$ cat src/rtl/uart_tx_sched_pkg.sv
// Shared state encoding, widths and byte helpers for the UART TX scheduler.
package uart_tx_sched_pkg;

    typedef enum logic [1:0] {
        ST_IDLE    = 2'd0,
        ST_SEND    = 2'd1,
        ST_WAIT_HI = 2'd2,
        ST_WAIT_LO = 2'd3
    } sched_state_t;

    localparam int CNT_W       = 2;
    localparam int BUSY_TO_DEF = 4;

    // Bytes in a frame: requester 1 may send two, requester 0 always one.
    function automatic logic [CNT_W-1:0] frame_len(input logic owner, input logic len2);
        if (owner && len2) begin
            return CNT_W'(2'd2);
        end else begin
            return CNT_W'(2'd1);
        end
    endfunction

    function automatic logic [7:0] pick_byte(input logic [15:0] payload, input logic [CNT_W-1:0] idx);
        if (idx == CNT_W'(2'd1)) begin
            return payload[15:8];
        end else begin
            return payload[7:0];
        end
    endfunction

endpackage

$ cat src/rtl/uart_tx_scheduler_rr_arbiter2.sv
// Two-way round-robin grant; the pointer moves away from the requester just served.
module rr_arbiter2
    import uart_tx_sched_pkg::*;
(
    input  logic       clk,
    input  logic       rst_n,
    input  logic [1:0] req,
    input  logic       adv,
    input  logic       adv_id,
    output logic       gnt_vld,
    output logic       gnt_id
);

    logic ptr_r;

    // Preferred-requester pointer, updated when a frame retires
    always_ff @(posedge clk or negedge rst_n) begin
        if (!rst_n) begin
            ptr_r <= 1'b0;
        end else if (adv) begin
            ptr_r <= ~adv_id;
        end else begin
            ptr_r <= ptr_r;
        end
    end

    // Grant decode: the pointer only matters when both are requesting
    always_comb begin
        gnt_vld = 1'b0;
        gnt_id  = 1'b0;
        case (req)
            2'b01: begin
                gnt_vld = 1'b1;
                gnt_id  = 1'b0;
            end
            2'b10: begin
                gnt_vld = 1'b1;
                gnt_id  = 1'b1;
            end
            2'b11: begin
                gnt_vld = 1'b1;
                gnt_id  = ptr_r;
            end
            default: begin
                gnt_vld = 1'b0;
                gnt_id  = 1'b0;
            end
        endcase
    end

endmodule

$ cat src/rtl/uart_tx_scheduler.sv
// Shares one UART TX path between a register-read requester and an ALU-result
// requester, strobing bytes only into an idle transmitter with a single retry.
module uart_tx_scheduler
    import uart_tx_sched_pkg::*;
#(
    parameter int BUSY_TO = BUSY_TO_DEF
) (
    input  logic        CLK,
    input  logic        RST,
    input  logic        req0,
    input  logic [7:0]  req0_data,
    input  logic        req1,
    input  logic [15:0] req1_data,
    input  logic        req1_len2,
    input  logic        cfg_par_en,
    input  logic        cfg_par_typ,
    input  logic        tx_busy,
    output logic [7:0]  tx_p_data,
    output logic        tx_data_valid,
    output logic        tx_par_en,
    output logic        tx_par_typ,
    output logic        ack0,
    output logic        ack1,
    output logic        frame_err,
    output logic        sched_busy
);

    localparam int TO_W = $clog2(BUSY_TO);

    sched_state_t      state_r;
    logic              owner_r;
    logic [15:0]       payload_r;
    logic [CNT_W-1:0]  count_r;
    logic [CNT_W-1:0]  idx_r;
    logic              retry_r;
    logic [TO_W-1:0]   to_cnt_r;

    logic              gnt_vld_s;
    logic              gnt_id_s;
    logic              grant_s;
    logic              to_hit_s;
    logic              last_byte_s;
    logic              abort_s;
    logic              done_s;
    logic              adv_s;

    rr_arbiter2 u_arb (
        .clk     (CLK),
        .rst_n   (RST),
        .req     ({req1, req0}),
        .adv     (adv_s),
        .adv_id  (owner_r),
        .gnt_vld (gnt_vld_s),
        .gnt_id  (gnt_id_s)
    );

    // Per-cycle decodes; no grant in the ack cycle so a requester still
    // holding its just-acked request is not served twice
    always_comb begin
        to_hit_s    = (to_cnt_r == TO_W'(BUSY_TO - 1));
        last_byte_s = (idx_r == (count_r - CNT_W'(2'd1)));
        abort_s     = (state_r == ST_WAIT_HI) && !tx_busy && to_hit_s && retry_r;
        done_s      = (state_r == ST_WAIT_LO) && !tx_busy && last_byte_s;
        grant_s     = (state_r == ST_IDLE) && gnt_vld_s && !tx_busy && !ack0 && !ack1;
        adv_s       = abort_s || done_s;
    end

    // Scheduler FSM with frame latches, timeout counter and registered outputs
    always_ff @(posedge CLK or negedge RST) begin
        if (!RST) begin
            state_r       <= ST_IDLE;
            owner_r       <= 1'b0;
            payload_r     <= 16'h0000;
            count_r       <= {CNT_W{1'b0}};
            idx_r         <= {CNT_W{1'b0}};
            retry_r       <= 1'b0;
            to_cnt_r      <= {TO_W{1'b0}};
            tx_p_data     <= 8'h00;
            tx_data_valid <= 1'b0;
            tx_par_en     <= 1'b0;
            tx_par_typ    <= 1'b0;
            ack0          <= 1'b0;
            ack1          <= 1'b0;
            frame_err     <= 1'b0;
            sched_busy    <= 1'b0;
        end else begin
            tx_data_valid <= 1'b0;
            ack0          <= 1'b0;
            ack1          <= 1'b0;
            frame_err     <= 1'b0;
            case (state_r)
                ST_IDLE: begin
                    if (grant_s) begin
                        owner_r       <= gnt_id_s;
                        payload_r     <= gnt_id_s ? req1_data : {8'h00, req0_data};
                        count_r       <= frame_len(gnt_id_s, req1_len2);
                        idx_r         <= {CNT_W{1'b0}};
                        retry_r       <= 1'b0;
                        tx_par_en     <= cfg_par_en;
                        tx_par_typ    <= cfg_par_typ;
                        tx_p_data     <= gnt_id_s ? req1_data[7:0] : req0_data;
                        tx_data_valid <= 1'b1;
                        sched_busy    <= 1'b1;
                        state_r       <= ST_SEND;
                    end else begin
                        state_r <= ST_IDLE;
                    end
                end
                ST_SEND: begin
                    to_cnt_r <= {TO_W{1'b0}};
                    state_r  <= ST_WAIT_HI;
                end
                ST_WAIT_HI: begin
                    if (tx_busy) begin
                        state_r <= ST_WAIT_LO;
                    end else if (to_hit_s) begin
                        if (retry_r) begin
                            ack0       <= ~owner_r;
                            ack1       <= owner_r;
                            frame_err  <= 1'b1;
                            sched_busy <= 1'b0;
                            state_r    <= ST_IDLE;
                        end else begin
                            // Transmitter missed the strobe: present the same byte once more
                            retry_r       <= 1'b1;
                            tx_data_valid <= 1'b1;
                            state_r       <= ST_SEND;
                        end
                    end else begin
                        to_cnt_r <= to_cnt_r + TO_W'(1'b1);
                    end
                end
                ST_WAIT_LO: begin
                    if (!tx_busy) begin
                        if (last_byte_s) begin
                            ack0       <= ~owner_r;
                            ack1       <= owner_r;
                            sched_busy <= 1'b0;
                            state_r    <= ST_IDLE;
                        end else begin
                            idx_r         <= idx_r + CNT_W'(2'd1);
                            retry_r       <= 1'b0;
                            tx_p_data     <= pick_byte(payload_r, idx_r + CNT_W'(2'd1));
                            tx_data_valid <= 1'b1;
                            state_r       <= ST_SEND;
                        end
                    end else begin
                        state_r <= ST_WAIT_LO;
                    end
                end
                default: begin
                    sched_busy <= 1'b0;
                    state_r    <= ST_IDLE;
                end
            endcase
        end
    end

endmodule

$ cat config.mk
export PLATFORM = ihp-sg13g2
export DESIGN_NAME = uart_tx_scheduler
export DESIGN_NICKNAME = d
export VERILOG_FILES = /design/src/rtl/uart_tx_sched_pkg.sv /design/src/rtl/uart_tx_scheduler_rr_arbiter2.sv /design/src/rtl/uart_tx_scheduler.sv
export SDC_FILE = /design/constraint.sdc
export NUM_CORES = 1
export LEC_CHECK = 0
export BUFFER_PORTS_ARGS = -buffer_cell sg13g2_buf_4
export CAP_MARGIN = 25
export CORE_ASPECT_RATIO = 2
export CORE_MARGIN = 22
export CORE_UTILIZATION = 45
export CTS_CLUSTER_SIZE = 4
export DETAILED_ROUTE_END_ITERATION = 10
export MAX_ROUTING_LAYER = Metal4
export PLACE_DENSITY_LB_ADDON = 0.3
export SYNTH_ARGS = -nofsm -noshare
export SYNTH_HDL_FRONTEND = slang
export SYNTH_SLANG_ARGS = --single-unit
$ cat constraint.sdc
create_clock -name CLK -period 3.5 [get_ports CLK]
set_input_delay 0.7 -clock CLK [delete_from_list [all_inputs] [get_ports CLK]]
set_output_delay 0.7 -clock CLK [all_outputs]
set_load 0.05 [all_outputs]
After elaboration in Yosys (flattened, before gate mapping)
Index checks and enable logic that the tools add are counted.
{ "totals": {"register_bits": 42, "latchBits": 0, "mem_bits_rw": 0, "romBits": 0, "inputBits": 32, "output_inout_bits": 15, "elab_cells": 122, "mem_count": 0} }
{ "op_classes": {"n_addsub": 3, "mul": 0, "div": 0, "order_cmp": 0, "eq_ne": 18, "shifts": 0, "mux": 60, "bitwise": 1, "reduce_logical": 24} }
{ "op_table": {"columns": ["operator", "n"], "rows": [
  ["$mux 8", 5],
  ["$mux 1", 35],
  ["$mux 2", 9],
  ["$mux 16", 1],
  ["$ne 2x2->1 const B", 8],
  ["$pmux 8 s2", 1],
  ["$eq 2x2->1 const B", 5],
  ["$logic_and 1x1->1", 10],
  ["$pmux 1 s3", 3],
  ["$pmux 2 s2", 2],
  ["$pmux 2 s4", 1],
  ["$reduce_and 7->1", 1],
  ["$eq 2x1->1 const B", 3],
  ["$pmux 1 s2", 3],
  ["$reduce_and 6->1", 1],
  ["$add 2x1->2 const B", 2],
  ["$reduce_and 4->1", 1],
  ["$reduce_bool 2->1", 2],
  ["$logic_not 1->1", 3],
  ["$ne 3x3->1 const B", 1],
  ["$reduce_and 3->1", 1],
  ["$reduce_bool 3->1", 1],
  ["$reduce_or 3->1", 1],
  ["$eq 2x2->1", 1],
  ["5 further kinds", 5]
]} }

Longest topological paths before layout
Gate-level depths: netlist of the first run.
{ "depth": {"depth_word": 9, "depth_mapped": 8, "mapped_depth_nobuf": 5} }

Modules after synthesis
Synthesis of the first run repeated with hierarchy kept, for this count alone.
{ "unflattened": {"cells_unflattened": 210, "area_unflattened_um2": 3870.1} }
{ "modules_own_cells": {"columns": ["module", "instances", "cells_per_inst", "area_per_inst_um2", "seq_area_each_um2"], "rows": [
  ["uart_tx_scheduler", 1, 204, 3770.3, 2008.5],
  ["rr_arbiter2", 1, 6, 99.8, 49.0]
]} }

Worst setup path after synthesis of the first run
Ideal clock, no wire load.
{ "synth_path": {"kind": "in2reg", "startpoint": "in req0", "endpoint": "reg count_r[1]", "setup_time_ns": 0.117, "arrival_ns": 1.315, "t_required_ns": 3.383, "slack_ns": 2.068, "cell_stages": 6, "path_buffers": 2, "cell_sequence": "nand2b_1 > and2_1 > buf_2 > buf_1 > and3_1 > nand2b_1"} }
{ "synth_via": {"elab_chain_cells": 8, "word_cells_on_any_way": 13, "classes_between": "3 x eq/ne; 3 x mux; 7 x reduce/logical"} }
{ "synth_rtl": {"columns": ["item", "line", "text"], "rows": [
  ["start: declaration", "uart_tx_scheduler.sv:10", "input logic req0,"],
  ["$eq 2x1->1 or $eq 2x2->1 (tied branches)", "uart_tx_scheduler_rr_arbiter2.sv:31", "case (req)"],
  ["$reduce_or 3->1 (no line)", null, null],
  ["$mux 1", "uart_tx_scheduler_rr_arbiter2.sv:31", null],
  ["$logic_and 1x1->1 (4 in a row)", "uart_tx_scheduler.sv:64", "grant_s = (state_r == ST_IDLE) && gnt_vld_s && !tx_busy && !ack0 && !ack1;"],
  ["$reduce_and 2->1 (no line)", null, null],
  ["end signal: assignment", "uart_tx_scheduler.sv:74", "count_r <= {CNT_W{1'b0}};"],
  ["end signal: assignment", "uart_tx_scheduler.sv:96", "count_r <= frame_len(gnt_id_s, req1_len2);"],
  ["end: declaration", "uart_tx_scheduler.sv:33", "logic [CNT_W-1:0] count_r;"]
]} }
Several ways; a longest one is shown, not always the timed one.
A chain may end at the register's enable or synchronous reset.

Worst setup path after layout of the first run
{ "layout_path": {"startpoint": "in req0", "endpoint": "reg tx_p_data[2]"} }
{ "layout_via": {"elab_chain_cells": 9, "word_cells_on_any_way": 15, "classes_between": "4 x eq/ne; 5 x mux; 6 x reduce/logical"} }
{ "layout_rtl": {"columns": ["item", "line", "text"], "rows": [
  ["$eq 2x1->1 or $eq 2x2->1 (tied branches)", "uart_tx_scheduler_rr_arbiter2.sv:31", null],
  ["$reduce_or 3->1 (no line)", null, null],
  ["$mux 1", "uart_tx_scheduler_rr_arbiter2.sv:31", null],
  ["$logic_and 1x1->1 (4 in a row)", "uart_tx_scheduler.sv:64", null],
  ["$ne 2x2->1 (no line)", null, null],
  ["$reduce_and 4->1 (no line)", null, null],
  ["end signal: assignment", "uart_tx_scheduler.sv:101", "tx_p_data <= gnt_id_s ? req1_data[7:0] : req0_data;"],
  ["end signal: assignment", "uart_tx_scheduler.sv:143", "tx_p_data <= pick_byte(payload_r, idx_r + CNT_W'(2'd1));"],
  ["end: declaration", "uart_tx_scheduler.sv:18", "output logic [7:0] tx_p_data,"]
]} }
Several ways; a longest one is shown, not always the timed one. The select of a mux whose other input is x is not followed.

==> results.yml, run 1 <==
drt:
  drtIter0Drc: 59
  wl_metal3_mm: 2.49
  wl_per_cell_um: 23.5
  wl_mm: 6.58
  routed_via_density: 5.54
  drt-pass1-iter-count: 4
  route.detailed.drc: 0
  antenna_left: 0
  via_count: 1551
  metal4_length_um: 202
  metal2Wirelength_mm: 3.89
setup_path:
  crit_required_ns: 3.61
  cp.arrival_ns: 1.76
  cp_slowest_cell: "buf_1"
  crit_chain: "buf_4, nand2b_1, and2_1, buf_1, buf_1, mux2_1, o21ai_1, o21ai_1"
  critPathCaptureType: "register"
  r2r_cells: 5
  rrSetupSlack_ns: 2.02
  slowest_delay_ns: 0.21
  rr_endpoint: "payload_r[7]"
  crit_fanout: 8
  rr_startpoint: "state_r[1]"
  crit_type: "in -> reg"
  cp-start-kind: "input port"
die:
  coreArea_mm2: 0.00827
  die_area_mm2: 0.0188
  num_tap_cells: 0
  initial_core_util_pct: 45.5
  placementRows: 34
  die_h_um: 173
  io_pins: 47
  die_w_um: 109
yosys:
  avgSynthCellArea_um2: 17.8
  seq_area_frac_synth_pct: 54.7
  synth_area_leaders: "dfrbpq_1 55%, mux2_1 9.2%, o21ai_1 8.2%, nand2_1 6.2%, nand3_1 4.1%"
  synthFlopType: "dfrbpq_1"
  yosysTopAreaCell: "dfrbpq_1"
  synth.top_cell.area_share_pct: 54.7
  synth_cell_types: 28
  synth_area_mm2: 0.00376
  ys_warn_count: 1
  synthCells: 212
  syn_nets: 244
  ys_seq_elements: 42
timing:
  hold_viol: 0
  skew_ns: 0.00589
  period_share_pct: 47.2
  hold_ws_ns: 0.269
  drv_fanout: 0
  rsz0062_at_grt: "false"
  setup_viol_count_final: 0
  maxSlewHeadroom_pct: 87.9
  report.final.slew_viol_count: 0
  tightest_slew_ns: 0.304
  min_period_ns: 1.65
  max_freq_mhz: 605
  finalSetupTns_ns: 0
global_routing:
  grt_max_degree: 9
  grt_pass1_vias: 1619
  antenna_found_initial: 0
  grt_first_pass_wirelength_mm: 10.4
  overflow: 0
  grt_use_total_pct: 7.26
final_layout:
  layout_common_cells: "55 x buf_4, 42 x dfrbpq_1, 34 x o21ai_1"
  final_common_cell: "buf_4"
  drive_gt1_share_pct: 21.4
  n_antenna_cell: 0
  syn2layout_area_growth_pct: 21.6
  final_nets: 308
  final_util_pct: 55.4
run_status:
  status: "finished, final reports clean"
clocking:
  cts_buffers: 9
  cts_setup_buffers: 0
  cts_resized: 0
  postCtsHoldBufs: 0
  clk_pin_slew_ns: 0.04
  ctsHtreeMaxLevel: 3
  root_buffer: "buf_4"
  cts_tree: "built"
  clk_path_buf_depth: 2
  clock_sinks: 42
  insertion_delay_ns: 0.23
pwr:
  peakVddDrop_v: 0.00386
  leakagePower_nw: 253
  power_density_mw_per_mm2: 394
run:
  cap_violations: 0
worst_hold_path:
  hold_depth: 1
  hold_path.startpoint: "owner_r"
  hp-class: "reg -> reg"
  hold-path-endpoint: "ack1"
placement:
  port-buffer-count: 46
  place_congestion: 0.603
  dp.final_hpwl_mm: 5.34
flip-flops by register name, indices dropped and copies added (netlist names), 2 cells and up:
name	count
count_r	2
state_r	2
tx_p_data	8
payload_r	16
to_cnt_r	2
idx_r	2
where the power goes:
part	internal (mW)	switching [mW]	total (mW)
logic	0.259	0.340	0.598
registers	0.920	0.0769	0.997
clock network	0.0994	0.106	0.206
metrics by stage:
step	cell area, um2	std cells	setup slack (ns)	total power, mW
5_1_grt	4580	280	1.79	1.91
2_1_floorplan	3760	212	2.07	1.45
6_report	4580	280	1.85	1.80
4_1_cts	4580	280	1.83	1.82
3_3_place_gp	4410	265	1.63	1.60
3_5_place_dp	4410	265	1.58	1.61
worst max-delay path: cells and delay by family:
family	cells	cell delay, ns
AO/OA/AOI/OAI	2	0.17
buffers and inverters	3	0.46
multiplexers	1	0.21
AND/OR/NAND/NOR	2	0.22
layer usage:
layer / track usage, % / share of wire, % / up-vias
Metal1: - / - / 880
Metal5: - / 0 / -
Metal2: 15.7 / 59 / 645
Metal4: 0.0510 / 3.1 / 0
Metal3: 6.37 / 38 / 26
final cells by class:
cell class | count | area, um2
clock buffers | 9 | 131
clock inverters | 6 | 32.7
fillers | 476 | 3690
inverters | 12 | 65.3
multi-input cells | 147 | 1490
flip-flops and latches | 42 | 2060
repair buffers | 64 | 798
how the worst max path moves through the flow:
stage	startpoint	to	slack, ns	cells past startpoint
final	req0	tx_p_data[2]	1.85	8
after global routing	req0	tx_p_data[5]	1.79	8
after CTS	req0	tx_p_data[2]	1.83	8
after detailed placement	req0	tx_p_data[2]	1.58	8
after global placement	req0	tx_p_data[2]	1.63	8
after floorplan	req0	count_r[1]	2.07	6
cells by family (layout without fill, tap and decap cells):
logic type,count (synthesis),count (layout),synth area share [%]
AOI/OAI and AO/OA,39,39,9.93
xor gates and xnor gates,1,1,0.386
buffers and inverters,23,91,5.69
DFF,42,42,54.7
muxes,20,20,9.69
and+or+nand+nor,87,87,19.6
synthesized netlist by cell type (3+ instances only):
master and count:
dfrbpq_1 42, buf_8 3, buf_1 3, and2_1 6, nand2b_1 7, buf_2 3
nand3_1 17, inv_1 12, nand2_1 32, o21ai_1 34, mux2_1 19, nor2_1 15
(Power assumes the default switching activity.)
==> run 2: changes to the inputs <==
clock period = 1.4 ns   (was 3.5 ns; I/O delays follow)
==> run 2 against run 1 <==
- first-iteration DRC count increased by 69%
- combinational power increased to 2.6 times the previous value
- register-to-register slack got worse by 1.8 ns
- final area increased by 0.87%
- critical endpoint is now u_arb.ptr_r
- clock power up 150%
- cell count rose by 1.4%
- sequential share of layout area down 0.39 points
- critical path depth shrank 3
- count of clock-buffer cells in the layout unchanged
==> results.yml, run 2 (same netlist as run 1, synthesis figures left out) <==
clocking:
  insertion_delay_ns: 0.23
  postCtsHoldBufs: 0
  cts_setup_buffers: 0
  clock_sinks: 42
  ctsHtreeMaxLevel: 3
  cts_buffers: 9
  root_buffer: "buf_4"
  cts_tree: "built"
  cts_resized: 0
  clk_path_buf_depth: 2
  clk_pin_slew_ns: 0.04
setup_path:
  crit_type: "reg -> reg"
  rr_startpoint: "idx_r[1]"
  cp.arrival_ns: 1.32
  crit_start: "idx_r[1]"
  cp-start-kind: "register"
  r2r_cells: 5
  crit_required_ns: 1.51
  crit_fanout: 5
  critPathCaptureType: "register"
final_layout:
  stdcell_count: 284
  final_nets: 312
  drive_gt1_share_pct: 22.2
  max_flop_register: "payload_r"
  multi_input_area_mm2: 0.00149
  fillers: 471
  top_regs: "payload_r x16, tx_p_data x8"
  seqCellArea_mm2: 0.00206
  n_antenna_cell: 0
  final_common_cell: "buf_4"
  layout_common_cells: "56 x buf_4, 42 x dfrbpq_1, 34 x o21ai_1"
  largest_reg_flops: 16
  postLayoutCellArea_mm2: 0.00462
  syn2layout_area_growth_pct: 22.7
pwr:
  switchingPower_mw: 1.31
  p_int_mw: 3.21
  power_density_mw_per_mm2: 980
  peakVddDrop_v: 0.00445
  clock_power_share_pct: 11.2
  power_mw: 4.52
  pwr-share-comb_pct: 33.7
  leakagePower_nw: 255
  swShare_pct: 29.0
  pwr-share-seq_pct: 55.0
global_routing:
  antenna_found_initial: 0
  grt_first_pass_wirelength_mm: 10.4
  grt_use_total_pct: 7.27
  overflow: 0
  grt_max_degree: 9
  grt_pass1_vias: 1593
die:
  placementRows: 34
  num_tap_cells: 0
  io_pins: 47
  die_w_um: 109
  die_h_um: 173
  coreArea_mm2: 0.00827
  die_area_mm2: 0.0188
  initial_core_util_pct: 45.5
timing:
  worst_slack_ns: 0.187
  min_period_ns: 1.21
  drv_fanout: 0
  rsz0062_at_grt: "false"
  hold_viol: 0
  tightest_slew_ns: 0.300
  report.final.slew_viol_count: 0
  maxSlewHeadroom_pct: 88.0
  finalSetupTns_ns: 0
  skew_ns: 0.00395
  max_freq_mhz: 824
  setup_viol_count_final: 0
  period_share_pct: 86.7
drt:
  wl_mm: 6.59
  drt-pass1-iter-count: 4
  routed_via_density: 5.57
  route.detailed.drc: 0
  antenna_left: 0
  via_count: 1581
  wl_per_cell_um: 23.2
  drtIter0Drc: 100
worst_hold_path:
  hold_path.startpoint: "req1_data[13]"
  hp-class: "in -> reg"
  hold_depth: 3
run_status:
  status: "finished, final reports clean"
placement:
  dp.final_hpwl_mm: 5.41
  port-buffer-count: 46
  place_congestion: 0.611
  place_ws_ns: 0.154
  dp_cells: 269
  dpl-instance-area_mm2: 0.00445
run:
  cap_violations: 0
-- run 2: cell types whose count changed in the layout (fill, tap and decap cells not counted) --
cell,delta
buf_2,+2
buf_4,+1
buf_1,+1
-- run 2: through the flow --
step,util [%],hold WS (ns)
after floorplan,-,0.254
after global placement,53.9,0.259
after detailed placement,53.9,0.263
after CTS,55.8,0.201
after global routing,55.8,0.187
final,55.8,0.211
-- run 2: power by group through the flow --
stage          Sequential, mW  Combinational [mW]  Clock (mW)
2_1_floorplan            2.74               0.878           0
3_3_place_gp             2.50                1.52           0
3_5_place_dp             2.52                1.54           0
4_1_cts                  2.50                1.54       0.528
5_1_grt                  2.53                1.68       0.583
6_report                 2.49                1.53       0.508
-- run 2: final timing paths --
kind	endpoint	slack (ns)
max in group asynchronous	payload_r[6]	0.85
min in group asynchronous	payload_r[8]	0.26
max	u_arb.ptr_r	0.19
min reg2reg	ack1	0.27
max reg2reg	u_arb.ptr_r	0.19
min	payload_r[13]	0.21
-- run 2: cell type report --
type,instances,share of cell area [%]
flip-flops and latches,42,44.6
multi-input cells,147,32.3
repair buffers,68,18.2
clock buffers,9,2.83
inverters,12,1.42
clock inverters,6,0.708
-- run 2: worst max-delay path, cell delays in order (launching register included) --
cell,delay [ns]
dfrbpq_1,0.23
xnor2_1,0.12
mux2_2,0.22
and2_1,0.11
nor4_2,0.21
mux2_1,0.21
-- run 2: per-layer routing --
layer | vias to the layer above | global-route usage, % | routed length [um]
Metal5 | - | - | 0
Metal4 | 0 | 0 | 209
Metal3 | 29 | 6.57 | 2410
Metal2 | 658 | 15.5 | 3970
Metal1 | 894 | - | -
